==> config.mk <==
export PLATFORM = asap7
export DESIGN_NAME = traffic_sensor_conditioner_flat
export DESIGN_NICKNAME = d
export VERILOG_FILES = /design/src/rtl/traffic_sensor_conditioner_if.sv /design/src/rtl/traffic_sensor_conditioner.sv /design/src/flat_wrapper.sv
export SDC_FILE = /design/constraint.sdc
export NUM_CORES = 1
export LEC_CHECK = 0
export BUFFER_PORTS_ARGS = -buffer_cell BUFx2_ASAP7_75t_R
export CORE_MARGIN = 1
export CORE_UTILIZATION = 58
export CORNER = BC
export CTS_CLUSTER_DIAMETER = 30
export DETAILED_ROUTE_END_ITERATION = 16
export PLACE_DENSITY_LB_ADDON = 0.25
export SLEW_MARGIN = 40
export SYNTH_ARGS = -nofsm -noshare
export SYNTH_HDL_FRONTEND = slang
export SYNTH_SLANG_ARGS = --single-unit
==> constraint.sdc <==
# times in ps, capacitances in fF
create_clock -name clk -period 245 [get_ports clk]
set_clock_uncertainty 15 [all_clocks]
set_input_delay 49 -clock clk [delete_from_list [all_inputs] [get_ports clk]]
set_output_delay 49 -clock clk [all_outputs]
set_load 0.5 [all_outputs]
==> src/rtl/traffic_sensor_conditioner_if.sv <==
// Detector / traffic-present bus between the roadside sensor front end and the
// traffic-light FSM. The master drives raw detectors and the counter clear; the
// slave (the conditioner) returns the cleaned bus and monitoring counts.
interface traffic_sensor_conditioner_if #(
    parameter int CNT_W = 8
);
    logic             sens_a;
    logic             sens_b;
    logic             clr_cnt;
    logic [1:0]       T;
    logic [1:0]       arrive;
    logic [CNT_W-1:0] cnt_a;
    logic [CNT_W-1:0] cnt_b;

    modport master (
        output sens_a, sens_b, clr_cnt,
        input  T, arrive, cnt_a, cnt_b
    );

    modport slave (
        input  sens_a, sens_b, clr_cnt,
        output T, arrive, cnt_a, cnt_b
    );
endinterface

==> src/rtl/traffic_sensor_conditioner.sv <==
// Conditions two raw vehicle detectors into the registered traffic-present bus T.
// Each street: 2-flop synchroniser -> debounce -> occupancy hold FSM, plus a
// saturating arrival counter. Channel 0 = street A, channel 1 = street B.
module traffic_sensor_conditioner #(
    parameter int DEB_CYC  = 4,
    parameter int HOLD_CYC = 16,
    parameter int CNT_W    = 8
) (
    input logic                         clk,
    input logic                         rst,
    traffic_sensor_conditioner_if.slave bus
);
    localparam int HW = $clog2(HOLD_CYC) + 1;
    localparam int DW = $clog2(DEB_CYC) + 1;

    typedef enum logic [1:0] {IDLE, OCC, HOLD} state_t;

    logic [1:0] raw;
    assign raw = {bus.sens_b, bus.sens_a};

    for (genvar gi = 0; gi < 2; gi++) begin : g_ch
        logic             s1_q, s2_q;
        logic             deb_q, deb_d;
        logic [DW-1:0]    dcnt_q, dcnt_d;
        logic             arrive_q, arrive_d;
        logic [CNT_W-1:0] cnt_q, cnt_d;
        state_t           state_q, state_d;
        logic [HW-1:0]    hold_q, hold_d;

        // Debounce the synchronised level, flag the accepted 0->1 and count it.
        always_comb begin
            deb_d    = deb_q;
            dcnt_d   = '0;
            if (s2_q != deb_q) begin
                if (dcnt_q == DW'(DEB_CYC - 1)) begin
                    deb_d = s2_q;
                end else begin
                    dcnt_d = dcnt_q + 1'b1;
                end
            end
            arrive_d = ~deb_q & deb_d;
            cnt_d    = cnt_q;
            // A clear beats an increment on the same edge; the pulse still goes out.
            if (bus.clr_cnt) begin
                cnt_d = '0;
            end else if (arrive_d && (cnt_q != {CNT_W{1'b1}})) begin
                cnt_d = cnt_q + 1'b1;
            end
        end

        // Occupancy FSM: hold T high for HOLD_CYC cycles after the car leaves.
        always_comb begin
            state_d = state_q;
            hold_d  = hold_q;
            case (state_q)
                IDLE: begin
                    if (deb_q) state_d = OCC;
                end
                OCC: begin
                    if (!deb_q) begin
                        state_d = HOLD;
                        hold_d  = '0;
                    end
                end
                HOLD: begin
                    if (deb_q) begin
                        state_d = OCC;
                    end else if (hold_q == HW'(HOLD_CYC - 1)) begin
                        state_d = IDLE;
                    end else begin
                        hold_d = hold_q + 1'b1;
                    end
                end
                default: state_d = IDLE;
            endcase
        end

        // Channel state registers with synchronous reset.
        always_ff @(posedge clk) begin
            if (rst) begin
                s1_q     <= 1'b0;
                s2_q     <= 1'b0;
                deb_q    <= 1'b0;
                dcnt_q   <= '0;
                arrive_q <= 1'b0;
                cnt_q    <= '0;
                state_q  <= IDLE;
                hold_q   <= '0;
            end else begin
                s1_q     <= raw[gi];
                s2_q     <= s1_q;
                deb_q    <= deb_d;
                dcnt_q   <= dcnt_d;
                arrive_q <= arrive_d;
                cnt_q    <= cnt_d;
                state_q  <= state_d;
                hold_q   <= hold_d;
            end
        end

        // T is a pure decode of the state register, so it never glitches on inputs.
        assign bus.T[gi]      = (state_q != IDLE);
        assign bus.arrive[gi] = arrive_q;
    end

    assign bus.cnt_a = g_ch[0].cnt_q;
    assign bus.cnt_b = g_ch[1].cnt_q;
endmodule

==> src/flat_wrapper.sv <==
// flat-port wrapper written by rule: the top's interface ports become plain ports
module traffic_sensor_conditioner_flat 
#(
    parameter int DEB_CYC  = 4,
    parameter int HOLD_CYC = 16,
    parameter int CNT_W    = 8
)
  (clk, rst, bus_sens_a, bus_sens_b, bus_clr_cnt, bus_T, bus_arrive, bus_cnt_a, bus_cnt_b);
  traffic_sensor_conditioner_if #(.CNT_W(CNT_W)) bus_i ();
  input logic clk;
  input logic rst;
  input wire logic [$bits(bus_i.sens_a)-1:0] bus_sens_a;
  input wire logic [$bits(bus_i.sens_b)-1:0] bus_sens_b;
  input wire logic [$bits(bus_i.clr_cnt)-1:0] bus_clr_cnt;
  output wire logic [$bits(bus_i.T)-1:0] bus_T;
  output wire logic [$bits(bus_i.arrive)-1:0] bus_arrive;
  output wire logic [$bits(bus_i.cnt_a)-1:0] bus_cnt_a;
  output wire logic [$bits(bus_i.cnt_b)-1:0] bus_cnt_b;
  assign bus_i.sens_a = bus_sens_a;
  assign bus_i.sens_b = bus_sens_b;
  assign bus_i.clr_cnt = bus_clr_cnt;
  assign bus_T = bus_i.T;
  assign bus_arrive = bus_i.arrive;
  assign bus_cnt_a = bus_i.cnt_a;
  assign bus_cnt_b = bus_i.cnt_b;
  traffic_sensor_conditioner #(.DEB_CYC(DEB_CYC), .HOLD_CYC(HOLD_CYC), .CNT_W(CNT_W)) u_core (.clk(clk), .rst(rst), .bus(bus_i));
endmodule
==> Word-level counts from Yosys, hierarchy flattened <==
Cells that the tools add are included.
{ "totals": {"out_inout_bits": 20, "register_bits": 44, "wordCells": 87, "in_bits": 5} }
{ "classes": {"n_eq_ne": 22, "bitwise": 6, "addsub": 6, "reduce_logical": 15, "muxes": 22} }
{ "ops": {"columns": ["cell", "count"], "rows": [
  ["$mux W5", 6],
  ["$pmux W5 S2", 2],
  ["$add A8 B1 Y8 const B", 2],
  ["$mux W2", 8],
  ["$ne A8 B8 Y1 const B", 2],
  ["$ne A2 B2 Y1 const B", 6],
  ["$pmux W2 S3", 2],
  ["$add A5 B1 Y5 const B", 2],
  ["$eq A5 B4 Y1 const B", 2],
  ["$reduce_and A4 Y1", 2],
  ["$reduce_bool A2 Y1", 4],
  ["$add A3 B1 Y3 const B", 2],
  ["$eq A3 B2 Y1 const B", 2],
  ["$ne A3 B1 Y1 const B", 2],
  ["$reduce_and A3 Y1", 2],
  ["$reduce_or A3 Y1", 2],
  ["$eq A2 B1 Y1 const B", 2],
  ["$eq A2 B2 Y1 const B", 2],
  ["$logic_not A2 Y1", 2],
  ["$mux W1", 4],
  ["$ne A2 B1 Y1 const B", 2],
  ["$not A1 Y1", 4],
  ["$and A1 B1 Y1", 2],
  ["$logic_and A1 B1 Y1", 2],
  ["2 further kinds", 3]
]} }

==> Longest topological paths before layout <==
Gate-level depths: netlist (run 1).
{ "depth": {"ltp_word": 5, "mapped_depth": 7, "ltp_nobuf": 5} }

==> Least setup slack after synthesis (run 1) <==
No wires, ideal clock.
{ "synth_timing": {"path_type": "register to register", "from": "reg u_core.g_ch[1].deb_q", "to": "reg u_core.g_ch[1].cnt_q[4] (netlist: u_core.bus.cnt_b[4])", "setup_ps": 15.2, "n_path_buf": 2, "period_less_slack_ps": 210.1, "required_time_ps": 214.8, "arrival_ps": 179.9, "path_stages_with_launch": 8, "setup_slack_ps": 34.9, "path_cell_list": "DFFHQNx1 BUFx6f INVx3 OR5x1 BUFx6f OR5x1 OAI21x1 AND3x2"} }
{ "synth_via": {"elab_chain_len": 4, "elab_cells_between_ends": 6, "classes_between": "eq/ne: 1; mux: 2; bitwise: 2; reduce/logical: 1"} }
{ "synth_rtl": {"columns": ["element", "line_no", "source"], "rows": [
  ["start: declaration", "traffic_sensor_conditioner.sv:23", "logic deb_q, deb_d;"],
  ["start signal: assignment", "traffic_sensor_conditioner.sv:83", "deb_q <= 1'b0;"],
  ["start signal: assignment", "traffic_sensor_conditioner.sv:92", "deb_q <= deb_d;"],
  ["$mux W1 or $ne A1 B1 Y1 (tied branches)", "traffic_sensor_conditioner.sv:35, traffic_sensor_conditioner.sv:34", null],
  ["$mux W1", "traffic_sensor_conditioner.sv:34", "if (s2_q != deb_q) begin"],
  ["$and A1 B1 Y1 (*)", "traffic_sensor_conditioner.sv:41", "arrive_d = ~deb_q & deb_d;"],
  ["$logic_and A1 B1 Y1 (*)", "traffic_sensor_conditioner.sv:46", "end else if (arrive_d && (cnt_q != {CNT_W{1'b1}})) begin"],
  ["end signal: assignment", "traffic_sensor_conditioner.sv:95", "cnt_q <= cnt_d;"],
  ["end: declaration", "traffic_sensor_conditioner.sv:26", "logic [CNT_W-1:0] cnt_q, cnt_d;"]
]} }
Every way passes the cells marked *; elsewhere a longest branch is shown, timed or not.
A chain may end at the register's enable or synchronous reset.

==> Worst setup path in the final report (run 1) <==
{ "layout_timing": {"from": "reg u_core.g_ch[0].deb_q", "to": "reg u_core.g_ch[0].cnt_q[5] (netlist: u_core.bus.cnt_a[5])"} }
{ "layout_via": {"elab_chain_len": 4, "elab_cells_between_ends": 6, "classes_between": "eq/ne: 1; mux: 2; bitwise: 2; reduce/logical: 1"} }
{ "layout_rtl": {"columns": ["element", "line_no"], "rows": [
  ["start: declaration", "traffic_sensor_conditioner.sv:23"],
  ["start signal: assignment", "traffic_sensor_conditioner.sv:83"],
  ["start signal: assignment", "traffic_sensor_conditioner.sv:92"],
  ["$mux W1 or $ne A1 B1 Y1 (tied branches)", "traffic_sensor_conditioner.sv:35, traffic_sensor_conditioner.sv:34"],
  ["$mux W1", "traffic_sensor_conditioner.sv:34"],
  ["$and A1 B1 Y1 (*)", "traffic_sensor_conditioner.sv:41"],
  ["$logic_and A1 B1 Y1 (*)", "traffic_sensor_conditioner.sv:46"],
  ["end signal: assignment", "traffic_sensor_conditioner.sv:95"],
  ["end: declaration", "traffic_sensor_conditioner.sv:26"]
]} }
Marks and branches as above.

==> results.sh, run 1 <==
export IMPL_status="finished, final reports clean"
export IMPL_wl_m4_um=30
export IMPL_async_reset_ff_share_pct=0
export IMPL_rows=25
export IMPL_ys_seq_area_share_pct=46.32
export IMPL_grt_pass1_wl_um=667
export IMPL_ir_drop_uv=3037
export IMPL_vias_per_cell=6.018
export IMPL_placed_area_um2=30.44
export IMPL_drc_errors=0
export IMPL_tightest_slew_ps=75.00
export IMPL_netlist_area_um2=27.70
export IMPL_yosysTopAreaCell="DFFHQNx1"
export IMPL_grt_start_max_net_pins=14
export IMPL_synth_ff_type="DFFHQNx1"
export IMPL_num_vias=1709
export IMPL_place_gp_congestion=0.5250
export IMPL_p_leak_nw=18.53
export IMPL_slew_limit_headroom_pct=76.56
export IMPL_final_hold_violation_count=0
export IMPL_ios=25
export IMPL_dp_cells=275
export IMPL_critPathTopFamily="simple AND/OR/NAND/NOR gates"
export IMPL_p_int_mw=0.3383
export IMPL_cpMostUsedCell="OR3x1"
export IMPL_required_ps=261
export IMPL_fp_dieH_um=8.911
export IMPL_min_period_ps=217.6
export IMPL_wirelength_um=383
export IMPL_powerDensity_nw_per_um2=13890
export IMPL_power_switching_mw=0.09601
export IMPL_cts_tree="done"
export IMPL_core_area_um2=46.29
export IMPL_yosysWarnings=1
export IMPL_start_kind="flip-flop"
export IMPL_slew_viol_final=0
export IMPL_setup_violations=0
export IMPL_crit_chain="INVx1 > OR4x1 > OR3x1 > OR3x1 > AOI21x1"
export IMPL_place_ws_ps=28.00
export IMPL_wl_m3_um=189
export IMPL_cp_num_buf_inv=1
export IMPL_slowest_delay_ps=52
export IMPL_antenna_cells=0
export IMPL_synth_seq_cells=44
export IMPL_highest_layer="M5"
export IMPL_ys_types=28
export IMPL_cts_clk_slew_worst_paths_ps=26
export IMPL_worst_slack_ps=27.41
export IMPL_synth_most_common_cell="DFFHQNx1"
export IMPL_start_util_pct=59.84
export IMPL_dp_hpwl_um=285.1
export IMPL_hold_slack_ps=3.800
export IMPL_fmax_mhz=4596
export IMPL_ys_top_cells_by_count="DFFHQNx1 (44), INVx1 (29), AND3x1 (17)"
export IMPL_worstSetupEndpointType="flip-flop"
export IMPL_synth_top_area_share_pct=46.32
export IMPL_postLayoutCellArea_um2=31.26
export IMPL_wl_per_cell_um=1.349
export IMPL_chipWidth_um=8.911
export IMPL_power_mw=0.4343
export IMPL_clock_path_buffers=2
export IMPL_die_area_um2=79.41
export IMPL_critPathKind="flip-flop to flip-flop"
export IMPL_rsz0062_at_grt="false"
export IMPL_cts_resized=0
export IMPL_clkPwrFrac_pct=34.6
export IMPL_synth_area_leaders="DFFHQNx1 (46%), AND3x1 (5.4%), OAI21x1 (5.1%), OR4x1 (4.8%), OR3x1 (4.7%)"
export IMPL_min_period_over_period_pct=88.81
export IMPL_numCtsBuffers=5
export IMPL_h_tree_depth=2
export IMPL_combPwrFrac_pct=2.9
export IMPL_grtUsageTotal_pct=6.615
export IMPL_clock_sinks=44
export IMPL_grt_overflow=0
export IMPL_layout_core_utilization_pct=67.53
export IMPL_drtAntennaViolNets=0
export IMPL_num_nets_final=238
export IMPL_syn_area_per_cell_um2=0.1345
export IMPL_area_growth_pct=12.84
export IMPL_wl_m2_um=149
export IMPL_cts_root_buf="BUFx2"
export IMPL_synthesis_nets=211
export IMPL_seqPwrFrac_pct=62.5
export IMPL_grt_pass1_vias=1648
export IMPL_switching_share_pct=22.10
export IMPL_dr_pass1_iters=3
export IMPL_drive_gt1_share_pct=28.63
export IMPL_drt_iter0_drc=15
export IMPL_tns_ps=0
export IMPL_drv_cap=0
export IMPL_arrival_ps=234
export IMPL_syn_inst=206
export IMPL_hp_class="input pin to flip-flop"
export IMPL_portBuffers=24
export IMPL_final_cells=284
export IMPL_cp_max_fo=9
export IMPL_clock_latency_ps=40
export IMPL_cp_slowest_cell="DFFHQNx1"
==> per-layer routing <==
| metal | global-route usage, % | vias to the layer above |
|---|---|---|
| M1 | - | 736 |
| M2 | 13.61 | 878 |
| M3 | 12.99 | 78 |
| M4 | 3.253 | 17 |
| M5 | 2.473 | 0 |
| M6 | 0 | 0 |
| M7 | 0 | - |
==> kinds of logic after synthesis <==
| kind of cell | after synthesis | share of synthesized area, % |
|---|---|---|
| flip-flops | 44 | 46.32 |
| AO/OA/AOI/OAI | 28 | 11.58 |
| XOR/XNOR | 10 | 5.842 |
| AND/OR/NAND/NOR | 85 | 28.47 |
| buffers and inverters | 39 | 7.789 |
==> layout make-up <==
class	count	area, µm²
repair buffers	29	2.172
flip-flops and latches	44	12.83
clock buffers	7	0.6707
multi-input cells	123	12.71
clock inverters	1	0.07290
inverters	30	1.341
fillers	249	15.03
well taps	50	1.458
==> final timing paths <==
check	from	to	slack, ps	cells after the start
setup / recovery	u_core.g_ch[0].deb_q	u_core.bus.cnt_a[5]	27	5
hold / removal	bus_sens_a	u_core.g_ch[0].s1_q	4	2
setup reg to reg	u_core.g_ch[0].deb_q	u_core.bus.cnt_a[5]	27	5
hold reg to reg	u_core.g_ch[1].s1_q	u_core.g_ch[1].s2_q	18	1
==> power by group through the flow <==
stage / Clock, mW / Sequential [mW] / Combinational [mW]
after floorplan: 0 / 0.282 / 0.00987
after global placement: 0 / 0.282 / 0.0123
after detailed placement: 0 / 0.282 / 0.0123
after CTS: 0.152 / 0.271 / 0.0124
after global routing: 0.160 / 0.272 / 0.0133
final: 0.150 / 0.271 / 0.0126
==> worst reg2reg max path, stage delays in order, from the launching register on <==
cell	delay [ps]
DFFHQNx1	52
INVx1	17
OR4x1	49
OR3x1	41
OR3x1	26
AOI21x1	9
==> timing repair <==
item / in CTS / in global routing
hold buffers: 0 / 1
endpoints found under the hold margin: 0 / 1
setup buffers: 0 / 0
endpoints found under the setup margin: 0 / 0
==> flip-flops by register name (all words and copies together), names as in the netlist <==
| register | flops |
|---|---|
| u_core.g_ch.s2_q | 2 |
| u_core.g_ch.deb_q | 2 |
| u_core.g_ch.dcnt_q | 6 |
| u_core.g_ch.arrive_q | 2 |
| u_core.bus.cnt_a | 8 |
| u_core.g_ch.hold_q | 10 |
| u_core.g_ch.s1_q | 2 |
| u_core.g_ch.state_q | 4 |
| u_core.bus.cnt_b | 8 |
==> placed cells by master (no fill, tap or decap), drive strengths merged <==
master  count
DFFHQN     44
BUF        36
INV        31
AND3       18
OR3        15
OR4        13
OAI21      12
NOR2       12
NAND2      11
AOI21       8
AND2        8
XOR2        6
OA211       5
XNOR2       4
OR2         3
OR5         3
AO21        2
AND5        1
OA21        1
AND4        1
(Power assumes the default switching activity.)
==> inputs of run 2 (changes only) <==
--- a/config.mk
+++ b/config.mk
@@ -12,6 +12,7 @@
 export CTS_CLUSTER_DIAMETER = 30
 export DETAILED_ROUTE_END_ITERATION = 16
 export PLACE_DENSITY_LB_ADDON = 0.25
+export RECOVER_POWER = 100
 export SLEW_MARGIN = 40
 export SYNTH_ARGS = -nofsm -noshare
 export SYNTH_HDL_FRONTEND = slang
==> run 2 against run 1 <==
Net effect: global-route usage is the same; worst hold slack about the same; routed wire length fell by 0.26%; cell area decreased by 0.23%; final cell count stayed put; via count decreased by 0.35%; flip-flop and latch count unchanged; combinational power about the same; non-clock buffer count did not move; critical path type unchanged.
==> results.sh, run 2 (synthesized netlist as in run 1, its figures left out) <==
export IMPL_seq_area_um2=12.83
export IMPL_critPathKind="flip-flop to flip-flop"
export IMPL_hold_slack_ps=3.806
export IMPL_cts_root_buf="BUFx2"
export IMPL_chipWidth_um=8.911
export IMPL_start_util_pct=59.84
export IMPL_cts_clk_slew_worst_paths_ps=26
export IMPL_drc_errors=0
export IMPL_drt_iter0_drc=15
export IMPL_required_ps=261
export IMPL_vias_per_cell=5.996
export IMPL_h_tree_depth=2
export IMPL_p_leak_nw=18.34
export IMPL_cts_hold_buf=0
export IMPL_cp_max_fo=9
export IMPL_drtAntennaViolNets=0
export IMPL_r2r_start="u_core.g_ch[0].deb_q"
export IMPL_rows=25
export IMPL_worstSetupEndpointType="flip-flop"
export IMPL_layout_common_cells="DFFHQNx1 (44), BUFx2 (35), INVx1 (29)"
export IMPL_grtUsageTotal_pct=6.615
export IMPL_powerDensity_nw_per_um2=13910
export IMPL_dr_pass1_iters=3
export IMPL_regToRegSetupSlack_ps=27
export IMPL_cts_setup_buffers=0
export IMPL_num_vias=1703
export IMPL_wirelength_um=382
export IMPL_grt_pass1_vias=1648
export IMPL_nFillCells=249
export IMPL_reg2reg_to="u_core.bus.cnt_a[5]"
export IMPL_hp_class="input pin to flip-flop"
export IMPL_wl_per_cell_um=1.345
export IMPL_dp_hpwl_um=285.1
export IMPL_cts_tree="done"
export IMPL_worstSetupStartpoint="u_core.g_ch[0].deb_q"
export IMPL_grt_overflow=0
export IMPL_arrival_ps=234
export IMPL_largest_register_ffs=10
export IMPL_rr_worst_depth=5
export IMPL_drv_cap=0
export IMPL_ir_drop_uv=3036
export IMPL_tightest_slew_ps=74.56
export IMPL_die_area_um2=79.41
export IMPL_start_kind="flip-flop"
export IMPL_setup_violations=0
export IMPL_layout_commonest_cell="DFFHQNx1"
export IMPL_crit_path_end="u_core.bus.cnt_a[5]"
export IMPL_fp_dieH_um=8.911
export IMPL_drive_gt1_share_pct=28.21
export IMPL_regMostFlops="u_core.g_ch.hold_q"
export IMPL_area_growth_pct=12.58
export IMPL_tns_ps=0
export IMPL_clock_latency_ps=40
export IMPL_cts_resized=0
export IMPL_min_period_over_period_pct=88.80
export IMPL_ios=25
export IMPL_grt_start_max_net_pins=14
export IMPL_antenna_cells=0
export IMPL_min_period_ps=217.6
export IMPL_clock_path_buffers=2
export IMPL_core_area_um2=46.29
export IMPL_place_gp_congestion=0.5250
export IMPL_grt_pass1_wl_um=667
export IMPL_multi_input_comb_area_um2=12.70
export IMPL_portBuffers=24
export IMPL_slew_limit_headroom_pct=76.70
export IMPL_fmax_mhz=4596
export IMPL_final_hold_violation_count=0
export IMPL_numCtsBuffers=5
export IMPL_num_nets_final=238
export IMPL_status="finished, final reports clean"
export IMPL_clock_sinks=44
export IMPL_rsz0062_at_grt="false"
export IMPL_slew_viol_final=0
[run 2: where the power goes]
part | internal, mW | switching (mW) | leakage (nW)
Sequential | 0.270 | 0.00123 | 7.24
Combinational | 0.00508 | 0.00729 | 10.6
Clock | 0.0629 | 0.0872 | 0.538
[run 2: per-layer routing]
| metal | track usage (%) | wire (µm) | vias up |
|---|---|---|---|
| M6 | 0 | 0 | 0 |
| M4 | 3.253 | 30 | 17 |
| M5 | 2.473 | 13 | 0 |
| M3 | 12.99 | 188 | 74 |
| M1 | - | - | 736 |
| M7 | 0 | 0 | - |
| M2 | 13.61 | 150 | 876 |
[run 2: cell type report]
cell class | count | area share, %
clock buffers | 7 | 2.151
clock inverters | 1 | 0.2338
inverters | 30 | 4.301
multi-input cells | 123 | 40.72
flip-flops and latches | 44 | 41.14
well taps | 50 | 4.675
repair buffers | 29 | 6.779
[run 2: worst max-delay path, cell delays in order (launching register included)]
cell and delay, ps:
DFFHQNx1 52, INVx1 17, OR4x1 49, OR3x1 40, OR3x1 26, AOI21x1 9
[run 2: worst min-delay path by stage]
| stage | start | to | depth (start not counted) |
|---|---|---|---|
| 4_1_cts | bus_sens_b | u_core.g_ch[1].s1_q | 2 |
| 2_1_floorplan | u_core.g_ch[0].s1_q | u_core.g_ch[0].s2_q | 1 |
| 5_1_grt | bus_sens_a | u_core.g_ch[0].s1_q | 2 |
| 3_5_place_dp | u_core.g_ch[0].s1_q | u_core.g_ch[0].s2_q | 1 |
| 6_report | bus_sens_a | u_core.g_ch[0].s1_q | 2 |
| 3_3_place_gp | u_core.g_ch[0].s1_q | u_core.g_ch[0].s2_q | 1 |
[run 2: per-stage QoR]
step | power (mW) | util (%) | instances | area (µm²) | worst slack [ps]
detailed placement | 0.2945 | 65.76 | 275 | 30.44 | 28.00
floorplan | 0.2919 | - | 206 | 27.70 | 34.87
CTS | 0.4361 | 67.37 | 283 | 31.19 | 28.59
global route | 0.4451 | 67.37 | 284 | 31.19 | 20.40
global placement | 0.2945 | 65.76 | 275 | 30.44 | 30.80
finish | 0.4338 | 67.37 | 284 | 31.19 | 27.43
==> inputs of run 3 (changes only) <==
--- a/config.mk
+++ b/config.mk
@@ -11,7 +11,7 @@
 export CORNER = BC
 export CTS_CLUSTER_DIAMETER = 30
 export DETAILED_ROUTE_END_ITERATION = 16
-export PLACE_DENSITY_LB_ADDON = 0.25
+export PLACE_DENSITY = 0.82
 export RECOVER_POWER = 100
 export SLEW_MARGIN = 40
 export SYNTH_ARGS = -nofsm -noshare
==> run 3 against run 2 <==
Net effect: flip-flop and latch count unchanged; clock power barely moved; sequential share of layout area is 0.29 points higher; critical path depth unchanged; setup slack gained 2.3 ps; total power is 0.15% lower; critical endpoint unchanged; highest routed layer unchanged.
==> results.sh, run 3 (synthesized netlist as in run 1, its figures left out) <==
export IMPL_status="finished, final reports clean"
export IMPL_crit_chain="INVx1 > OR4x1 > OR3x1 > OR3x1 > AOI21x1"
export IMPL_min_period_ps=215.2
export IMPL_wl_m3_um=171
export IMPL_fmax_mhz=4646
export IMPL_largest_register_ffs=10
export IMPL_cp_max_fo=9
export IMPL_vias_per_cell=5.993
export IMPL_slew_limit_headroom_pct=76.99
export IMPL_tns_ps=0
export IMPL_grt_overflow=0
export IMPL_clock_sinks=44
export IMPL_hp_class="input pin to flip-flop"
export IMPL_wl_m4_um=33
export IMPL_wl_m2_um=142
export IMPL_fp_dieH_um=8.911
export IMPL_power_mw=0.4331
export IMPL_seq_area_um2=12.83
export IMPL_tightest_slew_ps=73.63
export IMPL_p_leak_nw=18.09
export IMPL_place_ws_ps=29.90
export IMPL_dr_pass1_iters=2
export IMPL_drive_gt1_share_pct=27.27
export IMPL_num_vias=1684
export IMPL_nFillCells=249
export IMPL_place_gp_congestion=0.5205
export IMPL_critPathKind="flip-flop to flip-flop"
export IMPL_antenna_cells=0
export IMPL_arrival_ps=232
export IMPL_ir_drop_uv=3184
export IMPL_final_cells=281
export IMPL_core_area_um2=46.29
export IMPL_portBuffers=24
export IMPL_start_kind="flip-flop"
export IMPL_wirelength_um=359
export IMPL_cts_root_buf="BUFx2"
export IMPL_grtUsageTotal_pct=6.049
export IMPL_drtAntennaViolNets=0
export IMPL_drc_errors=0
export IMPL_rsz0062_at_grt="false"
export IMPL_cts_tree="done"
export IMPL_area_growth_pct=11.79
export IMPL_num_nets_final=235
export IMPL_worst_slack_ps=29.77
export IMPL_clock_latency_ps=40
export IMPL_cpMostUsedCell="OR3x1"
export IMPL_hold_slack_ps=2.328
export IMPL_layout_core_utilization_pct=66.90
export IMPL_cts_clk_slew_worst_paths_ps=29
export IMPL_slew_viol_final=0
export IMPL_drt_iter0_drc=7
export IMPL_grt_pass1_wl_um=630
export IMPL_worstSetupEndpointType="flip-flop"
export IMPL_dp_cells=273
export IMPL_dp_hpwl_um=272.4
export IMPL_min_period_over_period_pct=87.85
export IMPL_setup_violations=0
export IMPL_final_hold_violation_count=0
export IMPL_die_area_um2=79.41
export IMPL_layout_commonest_cell="DFFHQNx1"
export IMPL_layout_common_cells="DFFHQNx1 (44), BUFx2 (32), INVx1 (29)"
export IMPL_chipWidth_um=8.911
export IMPL_cts_setup_buffers=0
export IMPL_ios=25
export IMPL_regMostFlops="u_core.g_ch.hold_q"
export IMPL_grt_pass1_vias=1609
export IMPL_numCtsBuffers=5
export IMPL_rows=25
export IMPL_cts_resized=0
export IMPL_h_tree_depth=2
export IMPL_clock_path_buffers=2
export IMPL_drv_cap=0
export IMPL_powerDensity_nw_per_um2=13990
export IMPL_grt_start_max_net_pins=14
export IMPL_cp_slowest_cell="DFFHQNx1"
export IMPL_start_util_pct=59.84
export IMPL_placed_area_um2=30.27
export IMPL_cts_hold_buf=0
export IMPL_required_ps=262
export IMPL_multi_input_comb_area_um2=12.70
export IMPL_postLayoutCellArea_um2=30.97
export IMPL_wl_per_cell_um=1.278
export IMPL_slowest_delay_ps=52
run 3: changes by cell type in the layout (fill, tap and decap cells not counted), sizes merged:
cell	before	now
BUF	36	33
run 3: worst paths after layout:
kind                         from                  end  slack [ps]  depth (start not counted)
max reg2reg  u_core.g_ch[0].deb_q  u_core.bus.cnt_a[5]          30                          5
min                    bus_sens_b  u_core.g_ch[1].s1_q           2                          2
min reg2reg   u_core.g_ch[1].s1_q  u_core.g_ch[1].s2_q          19                          1
max          u_core.g_ch[0].deb_q  u_core.bus.cnt_a[5]          30                          5
run 3: layout make-up:
class	count	area share, %
tap	50	4.708
sequential	44	41.43
clock inverter	1	0.2354
clock buffer	7	2.166
multi-input combinational	123	41.01
inverter	30	4.331
timing repair buffer	26	6.121
run 3: report_power, final:
part           switching, mW  internal [mW]  total (mW)
registers            0.00122          0.270       0.271
clock network         0.0869         0.0628       0.150
logic                0.00721        0.00482      0.0120
total                 0.0954          0.338       0.433
run 3: worst max-delay path, delay by kind of cell (launching register included):
kind            cells  cell delay (ps)
compound gates      1                9
buf+inv             1               16
flops               1               52
simple gates        3              114
run 3: routing by layer:
layer | GRT usage, % | vias up | part of all wire, %
M3 | 11.73 | 56 | 48
M6 | 0 | 0 | 0
M7 | 0 | - | 0
M4 | 2.991 | 15 | 9.2
M2 | 12.86 | 883 | 40
M1 | - | 730 | -
M5 | 1.978 | 0 | 3.3
